[src/rtl/seq_stage_controller.sv]
// Stage sequencer for the sequential Y86-64 core: walks each instruction
// through its stages, owns the PC, and reports status and retired count.
module seq_stage_controller #(
  parameter logic [63:0] RESET_PC    = 64'h0,
  parameter int unsigned ACK_TIMEOUT = 15
) (
  input  logic        clk,
  input  logic        rst_n,
  input  logic        start,
  output logic        fetch_req,
  input  logic        fetch_ack,
  input  logic        fetch_err,
  input  logic        instr_valid,
  input  logic [3:0]  icode,
  input  logic        Cnd,
  input  logic [63:0] valC,
  input  logic [63:0] valM,
  input  logic [63:0] valP,
  output logic        dmem_req,
  output logic        dmem_wr,
  output logic        dmem_wdata_sel,
  input  logic        dmem_ack,
  input  logic        dmem_err,
  output logic        cc_we,
  output logic        rf_we,
  output logic [2:0]  stage,
  output logic [63:0] pc,
  output logic [2:0]  stat,
  output logic [31:0] instr_count
);

  typedef enum logic [2:0] {
    S_IDLE      = 3'd0,
    S_FETCH     = 3'd1,
    S_DECODE    = 3'd2,
    S_EXECUTE   = 3'd3,
    S_MEMORY    = 3'd4,
    S_WRITEBACK = 3'd5,
    S_PCUPD     = 3'd6,
    S_HALTED    = 3'd7
  } state_t;

  localparam logic [2:0] STAT_AOK = 3'd1;
  localparam logic [2:0] STAT_HLT = 3'd2;
  localparam logic [2:0] STAT_ADR = 3'd3;
  localparam logic [2:0] STAT_INS = 3'd4;
  localparam logic [7:0] TMO_LAST = 8'(ACK_TIMEOUT - 1);

  function automatic logic uses_mem(input logic [3:0] ic);
    case (ic)
      4'h4, 4'h5, 4'h8, 4'h9, 4'hA, 4'hB: uses_mem = 1'b1;
      default:                            uses_mem = 1'b0;
    endcase
  endfunction

  function automatic logic mem_write(input logic [3:0] ic);
    case (ic)
      4'h4, 4'h8, 4'hA: mem_write = 1'b1;
      default:          mem_write = 1'b0;
    endcase
  endfunction

  function automatic logic reg_write(input logic [3:0] ic, input logic c);
    case (ic)
      4'h3, 4'h5, 4'h6, 4'h8, 4'h9, 4'hA, 4'hB: reg_write = 1'b1;
      4'h2:                                     reg_write = c;
      default:                                  reg_write = 1'b0;
    endcase
  endfunction

  state_t      state_q, state_d;
  logic [63:0] pc_q, pc_d;
  logic [2:0]  stat_q, stat_d;
  logic [31:0] cnt_q, cnt_d;
  logic [3:0]  icode_q, icode_d;
  logic [7:0]  tmo_q, tmo_d;
  logic        fetch_req_q, fetch_req_d;
  logic        dmem_req_q, dmem_req_d;
  logic        dmem_wr_q, dmem_wr_d;
  logic        wsel_q, wsel_d;
  logic        cc_we_q, cc_we_d;
  logic        rf_we_q, rf_we_d;

  always_ff @(posedge clk or negedge rst_n) begin
    if (!rst_n) begin
      state_q     <= S_IDLE;
      pc_q        <= RESET_PC;
      stat_q      <= STAT_AOK;
      cnt_q       <= '0;
      icode_q     <= '0;
      tmo_q       <= '0;
      fetch_req_q <= 1'b0;
      dmem_req_q  <= 1'b0;
      dmem_wr_q   <= 1'b0;
      wsel_q      <= 1'b0;
      cc_we_q     <= 1'b0;
      rf_we_q     <= 1'b0;
    end else begin
      state_q     <= state_d;
      pc_q        <= pc_d;
      stat_q      <= stat_d;
      cnt_q       <= cnt_d;
      icode_q     <= icode_d;
      tmo_q       <= tmo_d;
      fetch_req_q <= fetch_req_d;
      dmem_req_q  <= dmem_req_d;
      dmem_wr_q   <= dmem_wr_d;
      wsel_q      <= wsel_d;
      cc_we_q     <= cc_we_d;
      rf_we_q     <= rf_we_d;
    end
  end

  always_comb begin
    state_d = state_q;
    pc_d    = pc_q;
    stat_d  = stat_q;
    cnt_d   = cnt_q;
    icode_d = icode_q;
    tmo_d   = '0;

    case (state_q)
      S_IDLE: if (start) state_d = S_FETCH;
      S_FETCH: begin
        if (fetch_ack) begin
          icode_d = icode;
          if (fetch_err) begin
            stat_d  = STAT_ADR;
            state_d = S_HALTED;
          end else if (!instr_valid) begin
            stat_d  = STAT_INS;
            state_d = S_HALTED;
          end else if (icode == 4'h0) begin
            stat_d  = STAT_HLT;
            state_d = S_HALTED;
          end else begin
            state_d = S_DECODE;
          end
        end else if (tmo_q == TMO_LAST) begin
          stat_d  = STAT_ADR;
          state_d = S_HALTED;
        end else begin
          tmo_d = tmo_q + 8'd1;
        end
      end
      S_DECODE:  state_d = S_EXECUTE;
      S_EXECUTE: state_d = uses_mem(icode_q) ? S_MEMORY : S_WRITEBACK;
      S_MEMORY: begin
        if (dmem_ack) begin
          if (dmem_err) begin
            stat_d  = STAT_ADR;
            state_d = S_HALTED;
          end else begin
            state_d = S_WRITEBACK;
          end
        end else if (tmo_q == TMO_LAST) begin
          stat_d  = STAT_ADR;
          state_d = S_HALTED;
        end else begin
          tmo_d = tmo_q + 8'd1;
        end
      end
      S_WRITEBACK: state_d = S_PCUPD;
      S_PCUPD: begin
        if ((icode_q == 4'h7 && Cnd) || icode_q == 4'h8) pc_d = valC;
        else if (icode_q == 4'h9)                        pc_d = valM;
        else                                             pc_d = valP;
        cnt_d   = cnt_q + 32'd1;
        state_d = S_FETCH;
      end
      S_HALTED: state_d = S_HALTED;
      default:  state_d = S_IDLE;
    endcase

    // Strobes are registered from the upcoming state so they align with stage.
    fetch_req_d = (state_d == S_FETCH);
    dmem_req_d  = (state_d == S_MEMORY);
    dmem_wr_d   = dmem_req_d && mem_write(icode_d);
    wsel_d      = dmem_req_d && (icode_d == 4'h8);
    cc_we_d     = (state_d == S_EXECUTE) && (icode_d == 4'h6);
    rf_we_d     = (state_d == S_WRITEBACK) && reg_write(icode_d, Cnd);
  end

  assign fetch_req      = fetch_req_q;
  assign dmem_req       = dmem_req_q;
  assign dmem_wr        = dmem_wr_q;
  assign dmem_wdata_sel = wsel_q;
  assign cc_we          = cc_we_q;
  assign rf_we          = rf_we_q;
  assign stage          = state_q;
  assign pc             = pc_q;
  assign stat           = stat_q;
  assign instr_count    = cnt_q;

endmodule
[config.mk]
export PLATFORM = ihp-sg13g2
export DESIGN_NAME = seq_stage_controller
export DESIGN_NICKNAME = d
export VERILOG_FILES = /design/src/rtl/seq_stage_controller.sv
export SDC_FILE = /design/constraint.sdc
export NUM_CORES = 1
export LEC_CHECK = 0
export BUFFER_PORTS_ARGS = -buffer_cell sg13g2_buf_2
export CORE_ASPECT_RATIO = 0.75
export CORE_MARGIN = 20
export CORE_UTILIZATION = 32
export DETAILED_ROUTE_END_ITERATION = 10
export GPL_TIMING_DRIVEN = 0
export SYNTH_ARGS = -nofsm -noshare
export SYNTH_HDL_FRONTEND = slang
export SYNTH_SLANG_ARGS = --single-unit
[constraint.sdc]
create_clock -name clk -period 2.1 [get_ports clk]
set_input_delay 0 -clock clk [delete_from_list [all_inputs] [get_ports clk]]
set_output_delay 0 -clock clk [all_outputs]
set_load 0.005 [all_outputs]
==> metrics.txt, run 1 <==
Setup CP Type reg2reg; part of the power in combinational logic 8.6%; fraction of final layout cells sized beyond drive strength 1 29.4%; via/cell ratio 5.57; antenna diode count 0; sum of overflow across all layers after global routing 0; flip-flop and latch count after synthesis 120; amount of wire on Metal3 after detailed routing 16.6 mm; Seq. cell area 5880 µm²; worst slack after detailed placement 144 ps; share of the synthesized area in the top cell type 50.9%; first drt pass iteration count 4; skew final 14.7 ps; Placement Rows 42; number of tap instances 0; total power density per cell area 349 nW/µm²; arrival time reported for the critical path endpoint 2180 ps; unrepaired setup endpoints after global routing no; maximum vdd drop 0.00900 V; post-route Metal2 wirelength 21.0 mm; Final Hold Violating Endpoints 0; placer congestion estimate 0.623; wire length of the first global-routing pass 56.4 mm; minimum setup slack in the final design 176 ps; number of nets still failing antenna checks after routing 0; fraction of power spent switching nets 16.6%; half-perimeter wire length after detailed placement 28.2 mm; cell at the root of the clock tree sg13g2_buf_8; worst hold path startpoint valM[10]; die area 53,000 µm²; 1st-iter DRT viols 353; status finished with violations; pins over their fanout limit 1; TritonCTS sink count 120; count of cell types in the netlist 30; upper clock frequency limit 520 MHz; total vias in the final route 7,042; count of endpoints failing setup in the final report 0; Reg clk slew, reported paths 20 ps; fraction of power consumed by the clock network 47.7%; area delta synth->final 65.2%; detailed-route wire length 39.2 mm; worst hold-check path type in2reg; slew at the pin closest to its max-slew limit 445 ps; final worst path period share 91.6%; TritonCTS clock tree built; CTS H-tree depth 5; share of the yosys chip area belonging to registers 50.9%; number of nets at the end of the flow 1,464; Initial Utilization 33.2%; routed length per placed instance 31.0 µm; final worst path period need 1920 ps; insertion delay to the later sink of the worst-skew pair 380 ps; Static Leakage 1.17 µW; Top Ports 313; library cell with the largest summed area after synthesis sg13g2_dfrbpq_1; power share of the sequential group 43.8%; post-route setup TNS 0 ps; violated checks fanout limit; critical path launch point type flip-flop; dominant cells by area after synthesis sg13g2_dfrbpq_1 51%, sg13g2_mux2_1 11%, sg13g2_nor2b_1 5.9%; relative slew slack 82.3%; post-detailed-route DRC marker count 0; vias in the first global route 7,345; overall fraction of global-route tracks in use 9.51%; Data required, critical path 2360 ps; Avg Cell Area, Syn 17.2 µm²; largest net degree at the start of global routing 17; number of buffers inserted during clock tree synthesis 49; IO buf count 312; Synth Instances 671; yosys synthesis warning count 1; Longest Clk Path Bufs 3; routed length on Metal4 1.56 mm; area of the mapped netlist 11,500 µm²; endpoint class of the critical path flip-flop; layout filler cell count 1,835; max-capacitance violation count 0; cell internal power dissipation 5550 µW; critical register-to-register path startpoint stage[2]; initial antenna violation count 0; core region area 34,700 µm²; Die X-Extent 259 µm; post-route core utilization 54.9%; Synthesized Nets 876; number of pins with negative max-slew slack in the final report 0; Final Instance Area 19,100 µm²; area of placed instances 14,800 µm²; switching power summed over all nets 1100 µW; multi-input combinational cell area 5250 µm²; die height 205 µm; Critical Path Fanout Max 8; Critical Path Start stage[2]
stage by stage:
| step | total power, µW | hold slack, ps | std cells |
|---|---|---|---|
| global route | 6860 | 0.195 | 1265 |
| detailed placement | 3290 | 215 | 1042 |
| global placement | 3270 | 207 | 983 |
| floorplan | 3080 | 97.0 | 671 |
| CTS | 6660 | 0.507 | 1250 |
| finish | 6660 | 11.5 | 1265 |
area by class of cell:
type                    instances  share of cell area, %
clock buffers                  49                   7.88
inverters                      10                  0.285
flip-flops and latches        120                   30.8
plain buffers                  46                   1.89
clock inverters                 8                  0.228
repair buffers                537                   31.4
multi-input cells             495                   27.5
layer usage:
| layer | GRT usage, % | vias to the layer above | part of all wire [%] |
|---|---|---|---|
| Metal1 | - | 3571 | - |
| Metal2 | 24.0 | 3278 | 54 |
| Metal3 | 14.8 | 191 | 42 |
| Metal4 | 0.370 | 2 | 4.0 |
| Metal5 | 0 | - | 0.018 |
power by group through the flow:
stage	clock network, µW	logic, µW	registers [µW]
4_1_cts	3200	540	2910
6_report	3170	572	2910
3_5_place_dp	0	355	2930
3_3_place_gp	0	330	2940
5_1_grt	3340	613	2910
2_1_floorplan	0	148	2930
critical path, cell delays in order, from the launching register on:
cell and delay, ps:
sg13g2_dfrbpq_1 190, sg13g2_buf_8 80, sg13g2_buf_1 130, sg13g2_nand3b_1 70, sg13g2_buf_2 110, sg13g2_buf_1 120
sg13g2_buf_1 230, sg13g2_buf_1 150, sg13g2_buf_1 190, sg13g2_nand2_1 110, sg13g2_o21ai_1 50, sg13g2_dlygate4sd3_1 380
kinds of logic (layout without fill, tap and decap cells):
kind of cell,after synthesis,count (layout),synth area share [%]
buffers and inverters,56,650,3.60
flip-flops,120,120,50.9
XOR/XNOR,40,40,5.03
AND/OR/NAND/NOR,239,239,18.0
AO/OA/AOI/OAI,148,148,11.8
multiplexers,68,68,10.7
placed cells by master, fill, tap and decap left out, drive strengths merged:
| cell | synthesis | routed |
|---|---|---|
| nor3 | 5 | 5 |
| inv | 10 | 18 |
| nand3b | 1 | 1 |
| nor2b | 75 | 75 |
| nand3 | 18 | 18 |
| and3 | 6 | 6 |
| a22oi | 1 | 1 |
| mux2 | 68 | 68 |
| nand2 | 78 | 78 |
| and4 | 4 | 4 |
| or4 | 1 | 1 |
| and2 | 8 | 8 |
| o21ai | 71 | 71 |
| nand4 | 9 | 9 |
| xor2 | 17 | 17 |
| a21oi | 73 | 73 |
| nand2b | 8 | 8 |
| buf | 46 | 466 |
| or2 | 2 | 2 |
| dfrbpq | 120 | 120 |
| a221oi | 1 | 1 |
| nor4 | 3 | 3 |
| dlygate4sd3 | 0 | 166 |
| a21o | 2 | 2 |
| xnor2 | 23 | 23 |
| nor2 | 21 | 21 |
sequential cells by signal, summed over array words and instances, names as in the netlist, 3 cells and up:
register,count
icode_q,4
instr_count,32
pc,64
stage,3
stat,3
tmo_q,8
cell usage after synthesis, drive strengths merged:
library cell / count
inv: 10
dfrbpq: 120
buf: 46
nor3: 5
a21oi: 73
and2: 8
nand2: 78
nor2: 21
nand2b: 8
nor4: 3
nor2b: 75
mux2: 68
xnor2: 23
a22oi: 1
and4: 4
nand3b: 1
and3: 6
o21ai: 71
nand4: 9
or4: 1
a21o: 2
nand3: 18
a221oi: 1
xor2: 17
or2: 2
path summary, 6_finish.rpt:
kind,endpoint,slack [ps],cells past startpoint
max in group asynchronous,pc[47],1110,6
setup / recovery,pc[26],180,11
min in group asynchronous,pc[8],130,3
hold reg to reg,pc[56],280,2
hold / removal,pc[10],10,5
setup reg to reg,pc[26],180,11
repair_timing:
item	in CTS	in global routing
setup buffers	0	0
gates resized for setup	0	6
endpoints found under the hold margin	83	8
setup endpoints to repair	0	14
hold buffers	151	15
(Power assumes the default switching activity.)
==> run 2, diff against run 1 <==
==> constraint.sdc (replaced) <==
create_clock -name clk -period 1.9 [get_ports clk]
set_input_delay 0 -clock clk [delete_from_list [all_inputs] [get_ports clk]]
set_output_delay 0 -clock clk [all_outputs]
set_load 0.005 [all_outputs]
==> run 2 against run 1 <==
Compared with the run above:
- the flow still finishes with violations (fanout limit)
- global-route usage up 0.33 points
- die area is the same
- cell count increased by 1.1%
- largest cell class unchanged
- largest power group unchanged
- highest routed layer is now Metal4
==> metrics.txt, run 2 (synthesized netlist as in run 1, its figures left out) <==
status finished with violations; violated checks fanout limit; endpoint class of the critical path flip-flop; largest net degree at the start of global routing 17 (unchanged); detailed-route wire length 40.2 mm (+2.5%); overall fraction of global-route tracks in use 9.84% (+0.33 points); Critical Path Slowest Stage Cell sg13g2_dlygate4sd3_1; critical path launch point type flip-flop; Critical Path Fanout Max 8 (unchanged); wire length of the first global-routing pass 58.3 mm (+3.3%); Die X-Extent 259 µm (unchanged); part of the power in combinational logic 8.7% (about the same); switching power summed over all nets 1240 µW (+12%); final worst path period need 1740 ps (-187 ps); post-route core utilization 55.6% (+0.67 points); max-capacitance violation count 0 (unchanged); area of placed instances 14,800 µm² (unchanged); Static Leakage 1.17 µW (-0.52%); placer congestion estimate 0.623 (unchanged); initial antenna violation count 0 (unchanged); pins over their fanout limit 1 (unchanged); family with the most delay on the worst path buffers and inverters; Final Hold Violating Endpoints 0 (unchanged); worst slack after detailed placement -56.0 ps (-200 ps); arrival time reported for the critical path endpoint 1980 ps (-200 ps); via/cell ratio 5.62 (+0.89%); relative slew slack 88.0% (+5.8 points); fraction of power spent switching nets 16.8% (+0.16 points); post-detailed-route DRC marker count 0 (unchanged); final worst path period share 91.4% (-0.19 points); unrepaired setup endpoints after global routing no; Cell Chain, Critical Path nor2b_2 -> nand3_1 -> buf_2 -> buf_1 -> buf_2 -> mux2_1 -> dlygate4sd3_1 -> nor2b_1 -> a21oi_1 -> o21ai_1; antenna diode count 0 (unchanged); number of nets still failing antenna checks after routing 0 (unchanged); TritonCTS sink count 120 (unchanged); Worst Hold Margin 15.6 ps (+4.11 ps); amount of wire on Metal3 after detailed routing 16.7 mm (+0.69%); power share of the sequential group 43.6% (-0.2 points); upper clock frequency limit 576 MHz (+11%); IO buf count 312 (unchanged); slew at the pin closest to its max-slew limit 301 ps (-145 ps); number of pins with negative max-slew slack in the final report 0 (unchanged); total power density per cell area 382 nW/µm² (+9.5%); routed length per placed instance 31.4 µm (+1.4%); 1st-iter DRT viols 412 (+17%); sum of buffers and inverters on the critical path 4 (-4); Top Ports 313 (unchanged); Longest Clk Path Bufs 3 (unchanged); Placement Rows 42 (unchanged); worst hold-check path type in2reg; flip-flop count of the largest register, all copies and words added 64 (unchanged); post-route Metal2 wirelength 21.8 mm (+3.5%); number of nets at the end of the flow 1,478 (+0.96%); insertion delay to the later sink of the worst-skew pair 380 ps (about the same); number of tap instances 0 (unchanged); TritonCTS clock tree built; minimum setup slack in the final design 163 ps (-13.1 ps); # placed instances 1,042 (unchanged); sum of overflow across all layers after global routing 0 (unchanged); number of buffers inserted during clock tree synthesis 49 (unchanged); cell at the root of the clock tree sg13g2_buf_8; Initial Utilization 33.2% (unchanged); cell internal power dissipation 6140 µW (+11%); max incr delay on CP 370 ps (about the same); vias in the first global route 7,454 (+1.5%); maximum vdd drop 0.00994 V (+10%); most common cell after layout, fill and taps aside sg13g2_buf_2; half-perimeter wire length after detailed placement 28.2 mm (unchanged); library cell appearing most often on the critical path sg13g2_buf_2; area delta synth->final 67.2%; Setup CP Type reg2reg; total vias in the final route 7,183 (+2.0%); Reg clk slew, reported paths 30 ps (about the same); non-filler instance count after layout 1,279 (+1.1%); routed length on Metal4 1.69 mm (+8.6%); fraction of final layout cells sized beyond drive strength 1 29.3% (-0.087 points); skew final 15.0 ps (+0.310 ps); count of endpoints failing setup in the final report 0 (unchanged); Final Instance Area 19,300 µm² (+1.2%); first drt pass iteration count 4 (unchanged); die area 53,000 µm² (unchanged); die height 205 µm (unchanged); Data required, critical path 2140 ps (-220 ps); fraction of power consumed by the clock network 47.7% (about the same); CTS H-tree depth 5 (unchanged); commonest non-fill, non-tap cells in the layout 319 x sg13g2_buf_2, 178 x sg13g2_dlygate4sd3_1, 120 x sg13g2_dfrbpq_1, 96 x sg13g2_buf_1, 78 x sg13g2_nand2_1; core region area 34,700 µm² (unchanged)
[run 2: worst reg2reg max path: cells and delay by family (launching register included)]
kind	cells	stage delay, ps
mux	1	160
buf+inv	4	760
compound gates	2	160
flops	1	190
simple gates	3	350
[run 2: timing repair]
item,in CTS,in global routing
pin swaps,0,1
setup buffers,0,2
endpoints found under the hold margin,83,8
endpoints found under the setup margin,7,51
hold buffers,166,12
gates resized for setup,1,7
[run 2: final timing paths]
path / endpoint / cells after the start / startpoint / slack [ps]
max: pc[29] / 10 / icode_q[3] / 160
min: pc[10] / 5 / valM[10] / 20
max reg2reg: pc[29] / 10 / icode_q[3] / 160
min reg2reg: pc[56] / 2 / pc[56] / 280
max in group asynchronous: pc[47] / 6 / rst_n / 910
min in group asynchronous: pc[4] / 3 / rst_n / 140
[run 2: power by group through the flow]
stage,combinational [µW],sequential (µW),clock (µW)
3_3_place_gp,365,3250,0
6_report,643,3220,3510
5_1_grt,689,3220,3690
2_1_floorplan,163,3240,0
3_5_place_dp,393,3240,0
4_1_cts,607,3220,3540
[run 2: metrics by stage]
step                TNS (ps)  total power, µW
finish                     0             7380
global route               0             7600
CTS                        0             7370
detailed placement      -206             3630
global placement           0             3620
floorplan                  0             3410
[run 2: area by class of cell]
| cell class | instances | area, µm² |
|---|---|---|
| Sequential cell | 120 | 5880 |
| Clock buffer | 49 | 1500 |
| Inverter | 10 | 54.4 |
| Timing Repair Buffer | 551 | 6210 |
| Fill cell | 1804 | 15400 |
| Multi-Input combinational cell | 495 | 5260 |
| Buffer | 46 | 363 |
| Clock inverter | 8 | 43.5 |
[run 2: routing by layer]
| metal | global-route usage [%] | part of all wire (%) | vias to the layer above |
|---|---|---|---|
| Metal2 | 25.3 | 54 | 3384 |
| Metal1 | - | - | 3607 |
| Metal5 | 0 | 0 | - |
| Metal3 | 14.9 | 42 | 192 |
| Metal4 | 0.412 | 4.2 | 0 |
==> run 3, diff against run 2 <==
--- a/config.mk
+++ b/config.mk
@@ -10,7 +10,9 @@
 export CORE_MARGIN = 20
 export CORE_UTILIZATION = 32
 export DETAILED_ROUTE_END_ITERATION = 10
+export GPL_ROUTABILITY_DRIVEN = 0
 export GPL_TIMING_DRIVEN = 0
+export SETUP_SLACK_MARGIN = 0.4
 export SYNTH_ARGS = -nofsm -noshare
 export SYNTH_HDL_FRONTEND = slang
 export SYNTH_SLANG_ARGS = --single-unit
==> run 3 against run 2 <==
Compared with the run above:
- the flow still finishes with violations (fanout limit)
- sequential share of layout area is 0.71 points lower
- utilization up 1.4 points
- flip-flop and latch count unchanged
- die area stayed put
- first-iteration DRC count up 17%
- register-to-register slack better by 240 ps
- combinational power grew 4.7%
- final area rose by 2.5%
- critical path depth is 2 higher
- worst setup slack improved by 240 ps
- non-clock buffer count up 10
- clock skew hardly changed
- critical path type unchanged
- largest power group unchanged
- highest routed layer is now Metal5
==> metrics.txt, run 3 (synthesized netlist as in run 1, its figures left out) <==
core region area 34,700 µm² (unchanged); number of tap instances 0 (unchanged); worst hold-check path type in2reg; number of buffers inserted during clock tree synthesis 49 (unchanged); Metal4 track demand over resource 0.980% (+0.57 points); # placed instances 1,042 (unchanged); Final Hold Violating Endpoints 0 (unchanged); multi-input combinational cell area 5300 µm² (+0.83%); max-capacitance violation count 0 (unchanged); first drt pass iteration count 4 (unchanged); IO buf count 312 (unchanged); initial antenna violation count 0 (unchanged); CTS H-tree depth 5 (unchanged); skew final 14.9 ps (-0.157 ps); Hold Path Depth 5 (unchanged); Placement Rows 42 (unchanged); critical register-to-register path startpoint stage[2]; largest net degree at the start of global routing 17 (unchanged); TritonCTS clock tree built; post-route setup TNS 0 ps (unchanged); worst hold path startpoint valM[4]; non-filler instance count after layout 1,289 (+0.78%); cell at the root of the clock tree sg13g2_buf_8; Top Ports 313 (unchanged); Critical Path Fanout Max 4 (-4); slew at the pin closest to its max-slew limit 272 ps (-28.6 ps); hold worst-path end pc[4]; Static Leakage 1.15 µW (-1.7%); maximum vdd drop 0.00822 V (-17%); critical path launch point type flip-flop; post-detailed-route DRC marker count 0 (unchanged); die area 53,000 µm² (unchanged); count of endpoints failing setup in the final report 0 (unchanged); number of pins with negative max-slew slack in the final report 0 (unchanged); final worst path period need 1500 ps (-241 ps); 1st-iter DRT viols 480 (+17%); endpoint class of the critical path flip-flop; most common cell after layout, fill and taps aside sg13g2_buf_2; routed length per placed instance 32.2 µm (+2.7%); sum of overflow across all layers after global routing 0 (unchanged); Die X-Extent 259 µm (unchanged); flip-flop count of the largest register, all copies and words added 64 (unchanged); die height 205 µm (unchanged); wire length of the first global-routing pass 59.0 mm (+1.2%); TritonCTS sink count 120 (unchanged); post-route core utilization 56.9% (+1.4 points); status finished with violations; relative slew slack 89.2% (+1.1 points); global route hottest layer Metal2; total power density per cell area 374 nW/µm² (-2.0%); vias in the first global route 7,523 (+0.93%); cell count of the worst reg-to-reg path 12 (+2); upper clock frequency limit 668 MHz (+16%); Longest Clk Path Bufs 3 (unchanged); setup slack on the worst flop-to-flop path 400 ps (+240 ps); insertion delay to the later sink of the worst-skew pair 380 ps (about the same); overall power of the completed layout 7410 µW (+0.41%); antenna diode count 0 (unchanged); number of nets at the end of the flow 1,488 (+0.68%); pins over their fanout limit 1 (unchanged); detailed-route wire length 41.6 mm (+3.5%); Reg clk slew, reported paths 20 ps (about the same); fraction of final layout cells sized beyond drive strength 1 32.9% (+3.6 points); Metal2 Usage GRT 25.4% (+0.16 points); violated checks fanout limit; number of nets still failing antenna checks after routing 0 (unchanged); total vias in the final route 7,346 (+2.3%); Data required, critical path 2150 ps (about the same); Initial Utilization 33.2% (unchanged); unrepaired setup endpoints after global routing yes; Seq. cell area 5880 µm² (about the same); layout filler cell count 1,799 (-0.28%); area delta synth->final 71.3%; commonest non-fill, non-tap cells in the layout 332 x sg13g2_buf_2, 173 x sg13g2_dlygate4sd3_1, 118 x sg13g2_dfrbpq_1, 77 x sg13g2_nand2_1, 73 x sg13g2_buf_1; via/cell ratio 5.70 (+1.5%); arrival time reported for the critical path endpoint 1740 ps (-240 ps); Setup CP Type reg2reg; half-perimeter wire length after detailed placement 28.2 mm (unchanged); endpoint of the worst register-to-register path instr_count[29]; Metal3 global-route usage 14.9% (about the same); final worst path period share 78.7% (-13 points); overall fraction of global-route tracks in use 10.0% (+0.16 points)
-- run 3: cell type report --
| cell class | count | area share (%) |
|---|---|---|
| repair buffers | 561 | 33.2 |
| flip-flops and latches | 120 | 29.7 |
| multi-input cells | 495 | 26.8 |
| clock buffers | 49 | 7.60 |
| plain buffers | 46 | 2.20 |
| inverters | 10 | 0.275 |
| clock inverters | 8 | 0.220 |
-- run 3: power breakdown --
part           internal (µW)  switching, µW  total, µW
clock                   2500           1010       3510
combinational            438            235        673
sequential              3220           2.77       3220
-- run 3: metal layers --
layer | wire length, µm | up-vias
Metal5 | 6 | -
Metal4 | 2490 | 2
Metal1 | - | 3628
Metal3 | 16800 | 288
Metal2 | 22200 | 3428
-- run 3: repair_timing --
action	CTS	global route
setup endpoints to repair	81	74
endpoints found under the hold margin	83	6
hold buffers	163	10
pin swaps	5	4
setup buffers	10	7
gates resized for setup	38	58
-- run 3: critical path, stage by stage, from the launching register on --
cell	delay, ps
sg13g2_dfrbpq_2	190
sg13g2_buf_8	70
sg13g2_buf_16	60
sg13g2_nand3b_1	70
sg13g2_buf_2	100
sg13g2_or2_1	120
sg13g2_buf_8	80
sg13g2_nor4_2	130
sg13g2_buf_1	110
sg13g2_and2_1	100
sg13g2_buf_8	80
sg13g2_and4_1	160
sg13g2_xor2_1	90
-- run 3: how the worst max path moves through the flow --
stage / slack (ps) / to / startpoint
2_1_floorplan: 450 / instr_count[29] / stage[2]
3_3_place_gp: 80 / pc[47] / rst_n
3_5_place_dp: -60 / pc[4] / icode_q[3]
4_1_cts: 350 / pc[4] / icode_q[3]
5_1_grt: 290 / instr_count[24] / stage[2]
6_report: 400 / instr_count[29] / stage[2]
-- run 3: stage by stage --
stage / hold slack [ps] / area (µm²) / setup slack (ps)
after global routing: 1.74 / 19800 / 293
after detailed placement: 215 / 14800 / -56.0
after CTS: 0.456 / 19300 / 345
final: 14.8 / 19800 / 404
after floorplan: 97.0 / 11500 / 453
after global placement: 207 / 14400 / 77.2
